**config.mk**
```make
export PLATFORM = asap7
export DESIGN_NAME = alu_a_b_seq_n_bits
export DESIGN_NICKNAME = d
export VERILOG_FILES = /design/src/rtl/alu_seq_pkg.sv /design/src/rtl/alu_a_b_seq_n_bits_key_pulse.sv /design/src/rtl/alu_a_b_seq_n_bits.sv
export SDC_FILE = /design/constraint.sdc
export NUM_CORES = 1
export LEC_CHECK = 0
export BUFFER_PORTS_ARGS = -buffer_cell BUFx4_ASAP7_75t_R
export CAP_MARGIN = 20
export CORE_ASPECT_RATIO = 0.6
export CORE_MARGIN = 2.5
export CORE_UTILIZATION = 35
export CORNER = TC
export CTS_CLUSTER_SIZE = 8
export DETAILED_ROUTE_END_ITERATION = 10
export GPL_ROUTABILITY_DRIVEN = 0
export PLACE_DENSITY_LB_ADDON = 0.05
export SLEW_MARGIN = 0
export SYNTH_ARGS = -nofsm -noshare
export SYNTH_HDL_FRONTEND = slang
export SYNTH_SLANG_ARGS = --single-unit
```
**constraint.sdc**
```tcl
# times in ps, capacitances in fF
create_clock -name clk -period 432 [get_ports clk]
set_clock_uncertainty 15 [all_clocks]
set_input_delay 64.8 -clock clk [delete_from_list [all_inputs] [get_ports clk]]
set_output_delay 64.8 -clock clk [all_outputs]
set_load 10 [all_outputs]
```
**src/rtl/alu_seq_pkg.sv**
```systemverilog
// Shared mode and FSM state encodings for the sequential A/B ALU.
// Latency: none (definitions only); backpressure: not applicable.
package alu_seq_pkg;

  typedef enum logic [1:0] {
    MODE_ADD  = 2'd0,
    MODE_SUB  = 2'd1,
    MODE_RSUB = 2'd2,
    MODE_ACC  = 2'd3
  } mode_t;

  typedef enum logic [1:0] {
    ST_GET_A = 2'd0,
    ST_GET_B = 2'd1,
    ST_READY = 2'd2,
    ST_DONE  = 2'd3
  } state_t;

endpackage

```
**src/rtl/alu_a_b_seq_n_bits_key_pulse.sv**
```systemverilog
// Raw active-low key -> 2-FF synchroniser -> one-cycle pulse on press only.
// Latency: pulse is high during the 2nd clk after the key falls; no backpressure.
module key_pulse (
  input  logic clk,
  input  logic rst_n,
  input  logic i_key_n,
  output logic o_pulse
);

  logic r_sync1;
  logic r_sync2;
  logic r_prev;

  // All flops reset to 1 so a released key never looks like a press.
  always_ff @(posedge clk or negedge rst_n) begin
    if (!rst_n) begin
      r_sync1 <= 1'b1;
      r_sync2 <= 1'b1;
      r_prev  <= 1'b1;
    end else begin
      r_sync1 <= i_key_n;
      r_sync2 <= r_sync1;
      r_prev  <= r_sync2;
    end
  end

  assign o_pulse = r_prev & ~r_sync2;

endmodule

```
**src/rtl/alu_a_b_seq_n_bits.sv**
```systemverilog
// Sequential A/B ALU: load key captures A then B, exec key computes and holds result.
// Latency: result registered 1 clk after the exec pulse; keys are never backpressured.
module alu_a_b_seq_n_bits
  import alu_seq_pkg::*;
#(
  parameter int WIDTH = 8
) (
  input  logic             clk,
  input  logic             rst_n,
  input  logic [WIDTH-1:0] data_in,
  input  logic             load_n,
  input  logic             exec_n,
  input  logic [1:0]       mode,
  output logic [WIDTH-1:0] op_a,
  output logic [WIDTH-1:0] op_b,
  output logic [WIDTH-1:0] result,
  output logic             carry,
  output logic             overflow,
  output logic             valid,
  output logic [1:0]       state
);

  logic             w_load_pls;
  logic             w_exec_pls;
  mode_t            w_mode;
  logic [WIDTH-1:0] w_add_a;
  logic [WIDTH-1:0] w_add_b;
  logic             w_cin;
  logic [WIDTH:0]   w_sum;
  logic             w_ovf;
  logic             w_do_exec;

  logic [WIDTH-1:0] r_op_a;
  logic [WIDTH-1:0] r_op_b;
  logic [WIDTH-1:0] r_result;
  logic             r_carry;
  logic             r_overflow;
  logic             r_valid;
  state_t           r_state;

  key_pulse u_load_key (
    .clk     (clk),
    .rst_n   (rst_n),
    .i_key_n (load_n),
    .o_pulse (w_load_pls)
  );

  key_pulse u_exec_key (
    .clk     (clk),
    .rst_n   (rst_n),
    .i_key_n (exec_n),
    .o_pulse (w_exec_pls)
  );

  assign w_mode = mode_t'(mode);

  // Subtract modes invert one adder input and inject a carry, so carry=1 means no borrow.
  always_comb begin
    w_add_a = r_op_a;
    w_add_b = r_op_b;
    w_cin   = 1'b0;
    case (w_mode)
      MODE_SUB: begin
        w_add_b = ~r_op_b;
        w_cin   = 1'b1;
      end
      MODE_RSUB: begin
        w_add_a = ~r_op_a;
        w_cin   = 1'b1;
      end
      default: begin
        w_add_a = r_op_a;
        w_add_b = r_op_b;
      end
    endcase
  end

  assign w_sum = {1'b0, w_add_a} + {1'b0, w_add_b} + {{WIDTH{1'b0}}, w_cin};
  assign w_ovf = (w_add_a[WIDTH-1] == w_add_b[WIDTH-1]) &&
                 (w_sum[WIDTH-1] != w_add_a[WIDTH-1]);

  // A simultaneous load pulse always suppresses exec.
  assign w_do_exec = w_exec_pls && !w_load_pls &&
                     ((r_state == ST_READY) || (r_state == ST_DONE));

  always_ff @(posedge clk or negedge rst_n) begin
    if (!rst_n) begin
      r_op_a     <= '0;
      r_op_b     <= '0;
      r_result   <= '0;
      r_carry    <= 1'b0;
      r_overflow <= 1'b0;
      r_valid    <= 1'b0;
      r_state    <= ST_GET_A;
    end else if (w_load_pls) begin
      case (r_state)
        ST_GET_A: begin
          r_op_a  <= data_in;
          r_state <= ST_GET_B;
        end
        ST_GET_B: begin
          r_op_b  <= data_in;
          r_state <= ST_READY;
        end
        ST_DONE: begin
          r_op_a  <= data_in;
          r_valid <= 1'b0;
          r_state <= ST_GET_B;
        end
        default: r_state <= r_state;
      endcase
    end else if (w_do_exec) begin
      r_result   <= w_sum[WIDTH-1:0];
      r_carry    <= w_sum[WIDTH];
      r_overflow <= w_ovf;
      r_valid    <= 1'b1;
      r_state    <= ST_DONE;
      if (w_mode == MODE_ACC) begin
        r_op_a <= w_sum[WIDTH-1:0];
      end
    end
  end

  assign op_a     = r_op_a;
  assign op_b     = r_op_b;
  assign result   = r_result;
  assign carry    = r_carry;
  assign overflow = r_overflow;
  assign valid    = r_valid;
  assign state    = r_state;

endmodule

```
After elaboration in Yosys (flattened, before gate mapping):

Cells that the tools add are included.

* reductions and logical operators: 15
* add/subtract/negate cells: 2
* muxes and demuxes: 13
* bitwise gates (word level): 7
* eq/ne operators: 11

Operators by type and width (count)
* 8-bit 2-to-1 mux: 6
* 8-bit inverter: 2
* 8-bit by 8-bit adder with 9-bit output: 1
* 9-bit by 1-bit adder with 9-bit output: 1
* 2-bit equality test (second input constant): 4
* 2-bit AND reduction: 4
* 2-bit by 1-bit equality test with 1-bit output (second input constant): 2
* 1-bit 2-to-1 mux: 4
* 2-bit 2-to-1 mux: 2
* 2-bit one-hot mux with 2 select lines: 1
* 2-bit nonzero test: 2
* 2-bit OR reduction: 2
* 1-bit logical AND: 3
* 3-bit by 2-bit != test with 1-bit output (second input constant): 1
* 1-bit inverter: 3
* 3-bit AND reduction: 1
* 1-bit bitwise AND: 2
* 2-bit zero test: 1
* 2-bit by 1-bit != test with 1-bit output (second input constant): 1
* 2-bit != test (second input constant): 1
* 1-bit equality test: 1
* 1-bit zero test: 1
* 1-bit logical OR: 1
* 1-bit != test: 1

* bits of input ports: 14
* output and inout port bits: 29
* register bits after elaboration: 35

Longest topological paths before layout:

Gate-level depths: netlist (run 1).

* word-level depth: 7
* mapped depth: 11
* gate-level depth less buffers: 11

By module:

Synthesis (run 1) repeated with hierarchy kept, for this count alone.

* cell total of the unflattened synthesis: 330
* area, all modules: 42.603 um2

Modules (own cells, without submodules)
* alu_a_b_seq_n_bits: area each 39.687 um2, sequential area each 10.993 um2, instances 1, cells an instance 316
* key_pulse: area each 1.458 um2, sequential area each 1.137 um2, instances 2, cells an instance 7

Worst setup path before layout (run 1):

No wires, ideal clock.

* path kind: input to register
* from: in mode[1]
* to: reg r_op_a[2], in the netlist op_a[2]
* data required time: 408.2 ps
* cell stages on the path: 10
* library setup time: 8.8 ps
* slack: 36.1 ps
* data arrival time: 372.1 ps
* cell sequence: INVx1 > AND2x4 > XNOR2x2 > FAx1 > XNOR2x2 > XNOR2x2 > XNOR2x2 > OR2x2 > OA211x2 > AO21x1

* word-level cells in the longest chain between the ends: 7

Ends and longest elaborated chain
* from (decl): line alu_a_b_seq_n_bits.sv:13 `input logic [1:0] mode,`
* 2-bit equality test or 2-bit by 1-bit equality test with 1-bit output (tied branches): line alu_a_b_seq_n_bits.sv:62 `case (w_mode)`
* 8-bit 2-to-1 mux or 2-bit OR reduction (tied branches)
* 8-bit by 8-bit adder with 9-bit output or 1-bit 2-to-1 mux (tied branches): line alu_a_b_seq_n_bits.sv:78, alu_a_b_seq_n_bits.sv:62
* 9-bit by 1-bit adder with 9-bit output: line alu_a_b_seq_n_bits.sv:78 `assign w_sum = {1'b0, w_add_a} + {1'b0, w_add_b} + {{WIDTH{1'b0}}, w_cin};`
* 8-bit 2-to-1 mux: line alu_a_b_seq_n_bits.sv:118 `if (w_mode == MODE_ACC) begin`
* 8-bit 2-to-1 mux: line alu_a_b_seq_n_bits.sv:112 `end else if (w_do_exec) begin`
* 8-bit 2-to-1 mux: line alu_a_b_seq_n_bits.sv:95 `end else if (w_load_pls) begin`
* to (signal assigned): line alu_a_b_seq_n_bits.sv:98 `r_op_a <= data_in;`
* to (signal assigned): line alu_a_b_seq_n_bits.sv:106 `r_op_a <= data_in;`
* to (signal assigned): line alu_a_b_seq_n_bits.sv:119 `r_op_a <= w_sum[WIDTH-1:0];`
* to (decl): line alu_a_b_seq_n_bits.sv:33 `logic [WIDTH-1:0] r_op_a;`

Parallel ways exist; a longest one is shown, timed or not. The select of a mux whose other input is x is not followed.
A chain may end at the register's enable or synchronous reset.

Final worst setup path (run 1):

* from: reg r_op_b[0], in the netlist op_b[0]
* to: reg r_op_a[2], in the netlist op_a[2]

* word-level cells in the longest chain between the ends: 7

Ends and longest elaborated chain
* from (decl): line alu_a_b_seq_n_bits.sv:34 `logic [WIDTH-1:0] r_op_b;`
* from (signal assigned): line alu_a_b_seq_n_bits.sv:102 `r_op_b <= data_in;`
* 8-bit inverter: line alu_a_b_seq_n_bits.sv:64 `w_add_b = ~r_op_b;`
* 8-bit 2-to-1 mux (*): line alu_a_b_seq_n_bits.sv:62
* 8-bit by 8-bit adder with 9-bit output (*): line alu_a_b_seq_n_bits.sv:78
* 9-bit by 1-bit adder with 9-bit output (*): line alu_a_b_seq_n_bits.sv:78
* 8-bit 2-to-1 mux (*): line alu_a_b_seq_n_bits.sv:118
* 8-bit 2-to-1 mux (*): line alu_a_b_seq_n_bits.sv:112
* 8-bit 2-to-1 mux (*): line alu_a_b_seq_n_bits.sv:95

Every way passes the cells marked *; elsewhere a longest branch is shown, timed or not. The select of a mux whose other input is x is not followed.

==> results of run 1 <==
area by class of cell:
type,instances,area [sq um],area share [%]
sequential,35,13.27,27.66
tie,35,1.531,3.191
inverter,43,1.954,4.073
multi-input combinational,209,23.24,48.45
tap,58,1.691,3.526
timing repair buffer,55,5.395,11.25
clock inverter,2,0.1750,0.3647
clock buffer,6,0.7144,1.489
critical path, stage by stage, from the launching register on:
cell,delay [ps]
DFFASRHQNx1,64
NOR2x1,25
AO21x1,26
AO21x1,26
FAx1,31
XNOR2x2,44
XNOR2x2,29
XNOR2x2,35
OR2x2,22
OA211x2,36
AO21x1,23
kinds of logic (layout without fill, tap and decap cells):
logic type,count (synthesis),after routing,share of synthesized area (%)
other,1,35,0.1094
buffers and inverters,59,106,8.570
xor gates and xnor gates,37,37,14.88
DFF,35,35,33.19
adders and majority gates,2,2,0.8388
and+or+nand+nor,81,81,18.45
AOI/OAI and AO/OA,89,89,23.96
flip-flops by register name (all words and copies together), names as in the netlist, 2 cells and up:
signal,cells
state,2
op_a,8
result,8
op_b,8
synth_stat cells:
| library cell | instances | area [sq um] |
|---|---|---|
| AND2x2 | 9 | 0.7873 |
| AO221x1 | 3 | 0.4374 |
| DFFASRHQNx1 | 35 | 13.27 |
| FAx1 | 1 | 0.2041 |
| AOI22x1 | 1 | 0.1458 |
| BUFx12f | 1 | 0.2624 |
| INVx2 | 5 | 0.2916 |
| OR4x1 | 4 | 0.4082 |
| AND4x1 | 4 | 0.4082 |
| NAND2x2 | 1 | 0.1458 |
| OR2x2 | 5 | 0.4374 |
| OA22x2 | 3 | 0.4374 |
| OA211x2 | 9 | 1.050 |
| OAI21x1 | 5 | 0.5832 |
| AND3x1 | 10 | 0.8748 |
| OR3x1 | 12 | 1.050 |
| NAND2x1 | 25 | 2.187 |
| INVx1 | 38 | 1.662 |
| MAJx2 | 1 | 0.1312 |
| AOI21x1 | 7 | 0.8165 |
| BUFx2 | 11 | 0.8019 |
| XOR2x2 | 7 | 1.123 |
| AO22x1 | 4 | 0.5249 |
| XNOR2x1 | 1 | 0.1750 |
| BUFx3 | 3 | 0.2624 |
| AND2x4 | 2 | 0.2916 |
| BUFx6f | 1 | 0.1458 |
| AO32x1 | 5 | 0.5832 |
| NOR2x1 | 9 | 0.7873 |
| OA33x2 | 1 | 0.1458 |
| XNOR2x2 | 29 | 4.651 |
| TIEHIx1 | 1 | 0.04374 |
| AO21x1 | 24 | 2.100 |
| OA21x2 | 27 | 2.756 |
cell usage in the layout (no fill, tap or decap), types with 7 or more instances in the layout:
master / count
NAND2x1: 25
XNOR2x2: 29
NOR2x1: 9
INVx1: 38
OR3x1: 12
OA211x2: 9
DFFASRHQNx1: 35
OA21x2: 27
XOR2x2: 7
AND2x2: 9
BUFx4: 47
TIEHIx1: 35
AOI21x1: 7
BUFx3: 11
AO21x1: 24
AND3x1: 10
power groups by stage:
stage	sequential (uW)	combinational [uW]	clock [uW]
after floorplan	183	595	0
after global placement	209	694	0
after detailed placement	208	694	0
after CTS	205	696	72.0
after global routing	209	720	75.6
final	205	689	70.4
metrics by stage:
step / worst slack [ps] / utilization [%] / cells / hold slack, ps
after global routing: 39.62 / 44.66 / 443 / 2.100
after detailed placement: 19.73 / 43.70 / 433 / 32.35
after CTS: 48.78 / 44.66 / 443 / 5.541
final: 49.56 / 44.66 / 443 / 4.787
after floorplan: 36.10 / - / 338 / 23.13
after global placement: 23.39 / 43.70 / 433 / 31.79
worst paths after layout:
path	to	slack [ps]
setup reg to reg	op_a[2]$_DFFE_PN0P_	50
max in group asynchronous	u_exec_key.r_prev$_DFF_PN1_	347
min in group clk	u_load_key.r_sync1$_DFF_PN1_	14
setup / recovery	op_a[2]$_DFFE_PN0P_	50
hold reg to reg	u_load_key.r_sync2$_DFF_PN1_	31
hold / removal	result[1]$_DFFE_PN0P_	5
routing by layer:
metal,GRT usage (%),vias to the layer above,part of all wire (%)
M4,2.413,34,9.6
M1,-,1136,-
M7,0,-,0
M5,1.235,0,3.4
M6,0,0,0
M2,11.49,1710,42
M3,8.809,153,44
==> run metrics, run 1 <==
Seq pwr share=a little over a fifth; M2 wire length=425 um; Tightest Pin Transition=121.8 ps; CTS root buffer=BUFx4; Reg2Reg Launch Point=op_b[0]$_DFFE_PN0P_; CP Max Fanout=4; Mapped Cells=304; Clock transition at path regs=24 ps; Syn Std Cell Area=~40 sq um; largest net degree at the start of global routing=36; Hold Crit Class=input port to asynchronous set/reset pin; Comb pwr share=71.5%; DIE HEIGHT=13.28 um; Boundary Pins=43; core area=107.4 sq um; internal power=508.4 uW; Synthesis Warnings=1; Max Cap Viol=0; final number of max-transition violations=0; total number of vias=3033; Syn Area/Cell=about 0.13 sq um; unrepaired setup endpoints after global routing=false; routed wire length=1001 um; Leak=around 0.034 uW; CTS tree=built; M4 WL post-DR=96 um; critical path required time=469 ps; global route overflow=0; share of cells above drive strength 1=42.08%; Initial Util=a little under two fifths; Routed Antenna Nets=0; Area Overhead vs Synth=19.99%; share of power burned in the clock network=7.3%; Die W=18.80 um; Skew-Pair Late Insertion Delay=57 ps; clock period minus worst slack=approximately 380 ps; die area=249.6 sq um; antenna diode count=0; Overall Power=964.7 uW; Setup TNS Final=0 ps; routed vias/inst=6.847; number of DRC markers in iteration 0=83; first-pass GRT wire length=around 1500 um; PortBufs=42; clk sinks=35; Pre-antenna DRT Iters=3; number of global-route vias before repair=2711; DR WL/cell=2.260 um; post-synth cell types=34; # fillers=596; fmax=between 2 and 3 GHz; PwrDens=slightly above 20000 nW/um^2; post-route cell area=between 40 and 50 sq um; Resize count post-CTS=0; Residual DRC=0; Final nets=approximately 400; Placed Instance Area=around 47 sq um; Max clock buf depth=2; H-tree Lvls=2; GRT Total Usage=4.903%; Worst Setup SP=op_b[0]$_DFFE_PN0P_; sw power=456.3 uW; cts hold-fix bufs=2; row cnt=29; kind of critical path=register to register; Num CTS Buffers=5; critical path launch point type=register; Setup Fix Bufs, Post-CTS=0; status=finished clean; Register-to-Register Path Depth=10; HPWL after DPL=roughly 770 um; final period utilization=between 80% and 90%; Setup Viol. Count Final=0; switching share of power=47.30%; Worst slew margin=61.94%; maximum vdd ir drop=0.003027 V; final hold violations=0; number of synthesized register bits=35; sequential fraction of the synthesis area=33.19%; CP Data Arrival Time=419 ps; Critical Path Sink Type=register; M3 WL=444 um
Power figures use the tool's default switching activity.
==> run 2: changes to the inputs <==
Settings changed: BUFFER_PORTS_ARGS -buffer_cell BUFx4_ASAP7_75t_R to -buffer_cell BUFx2_ASAP7_75t_R, RECOVER_POWER from default to 25.
==> run 2 against run 1 <==
Against the previous run:
- combinational power is 3.5% lower
- routed wire length is 1.5% higher
- final cell count down 0.45%
- register-to-register slack barely moved
- utilization is 1.3 points lower
- non-clock buffer count fell by 2
- first-iteration DRC count decreased by 3.6%
- worst hold slack better by 3.4 ps
- largest cell class unchanged
- highest routed layer unchanged
==> run metrics, run 2 (synthesis results as in run 1) <==
status=finished clean (unchanged); PwrDens=20250 nW/um^2 (was 20110 nW/um^2); critical path depth=10 (unchanged); number of global-route vias before repair=2682 (was 2711); Boundary Pins=43 (unchanged); grt M4 use=2.350% (was 2.413%); core area=107.4 sq um (unchanged); final non-filler cell total=441 (was 443); Routed Antenna Nets=0 (unchanged); CTS tree=built (unchanged); critical path launch point type=register (unchanged); Resize count post-CTS=0 (unchanged); Register-to-Register Path Depth=10 (unchanged); Worst Setup SP=op_b[0]$_DFFE_PN0P_ (unchanged); DIE HEIGHT=13.28 um (unchanged); Reg2Reg Launch Point=op_b[0]$_DFFE_PN0P_ (unchanged); critical path capture point=op_a[2]$_DFFE_PN0P_ (unchanged); final hold violations=0 (unchanged); die area=249.6 sq um (unchanged); Hold Crit Class=input port to register (was input port to asynchronous set/reset pin); unrepaired setup endpoints after global routing=false (unchanged); critical path required time=470 ps (was 469 ps); Setup TNS Final=0 ps (unchanged); CP Data Arrival Time=419 ps (about the same); first-pass GRT wire length=1539 um (was 1536 um); HPWL after DPL=793.2 um (was 773.6 um); Worst slew margin=44.83% (was 61.94%); Num CTS Buffers=5 (unchanged); maximum vdd ir drop=0.003673 V (was 0.003027 V); Leak=0.03183 uW (was 0.03445 uW); largest net degree at the start of global routing=36 (unchanged); H-tree Lvls=2 (unchanged); routed vias/inst=6.862 (was 6.847); GRT Total Usage=4.885% (was 4.903%); Clock transition at path regs=24 ps (about the same); clk sinks=35 (unchanged); Largest stage delay, worst path=64 ps (about the same); slowest stage cell, crit path=DFFASRHQNx1 (unchanged); final number of max-transition violations=0 (unchanged); CTS root buffer=BUFx4 (unchanged); clock period minus worst slack=381.3 ps (was 382.4 ps); M2 Usage GRT=12.25% (was 11.49%); global route overflow=0 (unchanged); Skew-Pair Late Insertion Delay=57 ps (about the same); Multi-input gate area=23.24 sq um (unchanged); Residual DRC=0 (unchanged); Max clock buf depth=2 (unchanged); Initial Util=37.22% (unchanged); Pre-antenna DRT Iters=3 (unchanged); number of DRC markers in iteration 0=80 (was 83); Critical Path Sink Type=register (unchanged); sequential cell area=13.27 sq um (unchanged); most used routing layer=M2 (unchanged); Max Cap Viol=0 (unchanged); Setup Viol. Count Final=0 (unchanged); # fillers=579 (was 596); share of cells above drive strength 1=41.78% (was 42.08%); R2R Setup Slk=51 ps (was 50 ps); CP Max Fanout=4 (unchanged); commonest cells after routing, fill and taps aside=BUFx2, INVx1, DFFASRHQNx1, TIEHIx1, XNOR2x2 (was BUFx4, INVx1, DFFASRHQNx1, TIEHIx1, XNOR2x2); routing usage on M3=8.248% (was 8.809%); RR Endpoint=op_a[2]$_DFFE_PN0P_ (unchanged); total number of vias=3026 (was 3033); kind of critical path=register to register (unchanged); fmax=2.623 GHz (was 2.615 GHz); Largest delay share family, worst path=compound AO/OA/AOI/OAI gates (unchanged); DR WL/cell=2.304 um (was 2.260 um); row cnt=29 (unchanged); dpl cells=431 (was 433); Final nets=397 (was 399); PortBufs=42 (unchanged); Tightest Pin Transition=176.5 ps (was 121.8 ps); Critical Path, Cell by Cell=NOR2x1 > AO21x1 > AO21x1 > FAx1 > XNOR2x2 > XNOR2x2 > XNOR2x2 > OR2x2 > OA211x2 > AO21x1 (unchanged); Die W=18.80 um (unchanged); Area Overhead vs Synth=16.49% (was 19.99%); antenna diode count=0 (unchanged); routed wire length=1016 um (was 1001 um); final period utilization=88.26% (was 88.53%); buffer and inverter count on the worst path=0 (unchanged); commonest non-fill, non-tap cell in the layout=BUFx2 (was BUFx4)
-- run 2: worst min path at each step --
stage / slack [ps] / startpoint / depth (start not counted) / to
after global placement: 32 / u_load_key.r_sync1$_DFF_PN1_ / 1 / u_load_key.r_sync2$_DFF_PN1_
after floorplan: 23 / rst_n / 0 / u_exec_key.r_prev$_DFF_PN1_
after detailed placement: 33 / u_load_key.r_sync1$_DFF_PN1_ / 1 / u_load_key.r_sync2$_DFF_PN1_
after global routing: 5 / load_n / 2 / u_load_key.r_sync1$_DFF_PN1_
after CTS: 7 / load_n / 2 / u_load_key.r_sync1$_DFF_PN1_
final: 8 / load_n / 2 / u_load_key.r_sync1$_DFF_PN1_
-- run 2: metal layers --
| layer | wire [um] | share of wire (%) |
|---|---|---|
| M2 | 438 | 43 |
| M6 | 0 | 0 |
| M4 | 108 | 11 |
| M3 | 437 | 43 |
| M5 | 32 | 3.1 |
| M7 | 0 | 0 |
-- run 2: where the power goes --
group	switching (uW)	leakage (uW)	total (uW)	internal (uW)
Combinational	366	0.0244	665	299
Clock	37.9	0.00111	70.7	32.8
Sequential	57.4	0.00630	207	150
Total	461	0.0318	943	482
-- run 2: worst register-to-register path: cells and delay by family (launching register included) --
family,cells,stage delay [ps]
adder cells (fa/ha/maj),1,31
AND/OR/NAND/NOR,2,48
XOR/XNOR,3,108
AO/OA/AOI/OAI,4,112
flip-flops,1,64
-- run 2: metrics by stage --
step	setup slack, ps	hold WS, ps	total power (uW)	instance area (sq um)	utilization, %
global placement	23.96	32.18	878.1	45.53	42.40
detailed placement	17.99	32.72	877.7	45.53	42.40
CTS	49.98	6.551	948.4	46.57	43.36
floorplan	36.10	23.13	777.9	41.47	-
global route	41.43	4.525	978.8	46.57	43.36
finish	50.70	8.176	943.0	46.57	43.36
-- run 2: final cells by class --
| type | instances | area share (%) |
|---|---|---|
| sequential | 35 | 28.49 |
| multi-input combinational | 209 | 49.91 |
| clock inverter | 2 | 0.3757 |
| tie | 35 | 3.287 |
| timing repair buffer | 53 | 8.579 |
| inverter | 43 | 4.195 |
| clock buffer | 6 | 1.534 |
| tap | 58 | 3.632 |
-- run 2: repair_timing --
action                                 CTS  global route
setup buffers                            0             0
hold buffers                             2             0
endpoints found under the hold margin    2             0
==> run 3: changes to the inputs <==
Settings changed: CORE_MARGIN 2.5 to default, SLEW_MARGIN 0 to default.
==> run 3 against run 2 <==
Against the previous run:
- maximum frequency decreased by 1.2%
- register-to-register slack got worse by 5 ps
- die area decreased by 35%
- cell area increased by 0.28%
==> run metrics, run 3 (synthesis results as in run 1) <==
switching share of power=48.32% (was 48.89%); commonest non-fill, non-tap cell in the layout=BUFx2 (unchanged); number of global-route vias before repair=2815 (was 2682); routed vias/inst=6.788 (was 6.862); final period utilization=89.32% (was 88.26%); Critical Path Sink Type=register (unchanged); first-pass GRT wire length=1462 um (was 1539 um); Clock transition at path regs=24 ps (about the same); Tightest Pin Transition=175.4 ps (was 176.5 ps); final non-filler cell total=444 (was 441); cts hold-fix bufs=2 (unchanged); Die W=15.80 um (was 18.80 um); largest net degree at the start of global routing=36 (unchanged); DR WL/cell=2.140 um (was 2.304 um); RR Endpoint=op_a[2]$_DFFE_PN0P_ (unchanged); routed wire length=950 um (was 1016 um); share of cells above drive strength 1=41.93% (was 41.78%); PwrDens=20030 nW/um^2 (was 20250 nW/um^2); Max Cap Viol=0 (unchanged); row cnt=30 (was 29); sw power=452.0 uW (was 461.0 uW); Endpoint, Worst Hold=u_load_key.r_sync1$_DFF_PN1_ (unchanged); worst hold path cell count=2 (unchanged); clk sinks=35 (unchanged); Final nets=398 (was 397); Pre-antenna DRT Iters=3 (unchanged); R2R Setup Slk=46 ps (was 51 ps); dpl cells=434 (was 431); final number of max-transition violations=0 (unchanged); CTS root buffer=BUFx4 (unchanged); Register-to-Register Path Depth=10 (unchanged); Boundary Pins=43 (unchanged); Skew-Pair Late Insertion Delay=57 ps (about the same); hold path start=load_n (unchanged); kind of critical path=register to register (unchanged); die area=162.4 sq um (was 249.6 sq um); PortBufs=42 (unchanged); final hold violations=0 (unchanged); commonest cells after routing, fill and taps aside=BUFx2, INVx1, DFFASRHQNx1, TIEHIx1, XNOR2x2 (unchanged); global route overflow=0 (unchanged); Comb pwr share=70.5% (about the same); CP Max Fanout=5 (was 4); Area Overhead vs Synth=16.81% (was 16.49%); status=finished clean (unchanged); critical path required time=472 ps (was 470 ps); core area=111.5 sq um (was 107.4 sq um); GRT Total Usage=7.136% (was 4.885%); DIE HEIGHT=10.28 um (was 13.28 um); CP Data Arrival Time=425 ps (was 419 ps); Setup Viol. Count Final=0 (unchanged); Setup TNS Final=0 ps (unchanged); critical path launch point type=register (unchanged); Hold Crit Class=input port to register (unchanged); Worst slew margin=45.18% (was 44.83%); H-tree Lvls=2 (unchanged); clock period minus worst slack=385.9 ps (was 381.3 ps); share of power burned in the clock network=7.5% (about the same); fmax=2.592 GHz (was 2.623 GHz); maximum vdd ir drop=0.003295 V (was 0.003673 V); Initial Util=35.84% (was 37.22%); Routed Antenna Nets=0 (unchanged); CTS tree=built (unchanged); Num CTS Buffers=5 (unchanged); Seq pwr share=22.0% (about the same); Leak=0.03192 uW (was 0.03183 uW); HPWL after DPL=712.6 um (was 793.2 um); Residual DRC=0 (unchanged); number of DRC markers in iteration 0=50 (was 80); unrepaired setup endpoints after global routing=false (unchanged); Setup Fix Bufs, Post-CTS=0 (unchanged); # fillers=614 (was 579); Reg2Reg Launch Point=op_a[0]$_DFFE_PN0P_ (was op_b[0]$_DFFE_PN0P_); antenna diode count=0 (unchanged); Max clock buf depth=2 (unchanged); internal power=483.4 uW (was 481.9 uW); Resize count post-CTS=0 (unchanged); total number of vias=3014 (was 3026)
-- run 3: layer usage --
layer / vias up / global-route usage, % / routed length (um)
M3: 117 / 12.78 / 415
M5: 0 / 1.612 / 26
M1: 1135 / - / -
M6: 0 / 0 / 0
M2: 1733 / 18.38 / 453
M4: 29 / 2.198 / 54
M7: - / 0 / 0
-- run 3: how the worst max path moves through the flow --
stage | from | endpoint | slack, ps | depth (start not counted)
detailed placement | mode[1] | op_a[2]$_DFFE_PN0P_ | 13 | 11
CTS | op_a[0]$_DFFE_PN0P_ | op_a[2]$_DFFE_PN0P_ | 46 | 10
finish | op_a[0]$_DFFE_PN0P_ | op_a[2]$_DFFE_PN0P_ | 46 | 10
global route | op_a[0]$_DFFE_PN0P_ | op_a[2]$_DFFE_PN0P_ | 35 | 10
floorplan | mode[1] | op_a[2]$_DFFE_PN0P_ | 36 | 10
global placement | mode[1] | op_a[2]$_DFFE_PN0P_ | 18 | 11
-- run 3: area by class of cell --
cell class | count | area, sq um | area share, %
Clock inverter | 1 | 0.08748 | 0.1873
Inverter | 43 | 1.954 | 4.184
Multi-Input combinational cell | 209 | 23.24 | 49.77
Tie cell | 35 | 1.531 | 3.278
Timing Repair Buffer | 54 | 4.082 | 8.742
Clock buffer | 7 | 0.7873 | 1.686
Sequential cell | 35 | 13.27 | 28.41
Tap cell | 60 | 1.750 | 3.746
-- run 3: critical path: stages, from the launching register on --
cell	delay (ps)
DFFASRHQNx1	76
NOR2x1	21
AO21x1	25
AO21x1	26
FAx1	32
XNOR2x2	44
XNOR2x2	29
XNOR2x2	35
OR2x2	23
OA211x2	36
AO21x1	22
-- run 3: per-stage QoR --
step                hold slack (ps)  setup WS, ps  instance area, sq um  power, uW  utilization, %
floorplan                     23.13         36.10                 41.47      777.9               -
global placement              31.79         18.49                 45.68      871.7           40.95
detailed placement            32.19         12.93                 45.68      870.3           40.95
CTS                           7.591         45.84                 46.70      941.0           41.87
global route                  6.146         34.97                 46.70      970.6           41.87
finish                        8.245         46.13                 46.70      935.5           41.87
-- run 3: power groups by stage --
| stage | sequential, uW | combinational, uW | clock, uW |
|---|---|---|---|
| 4_1_cts | 207 | 663 | 71.5 |
| 6_report | 206 | 660 | 70.1 |
| 5_1_grt | 210 | 686 | 74.5 |
| 3_3_place_gp | 210 | 661 | 0 |
| 2_1_floorplan | 183 | 595 | 0 |
| 3_5_place_dp | 209 | 661 | 0 |
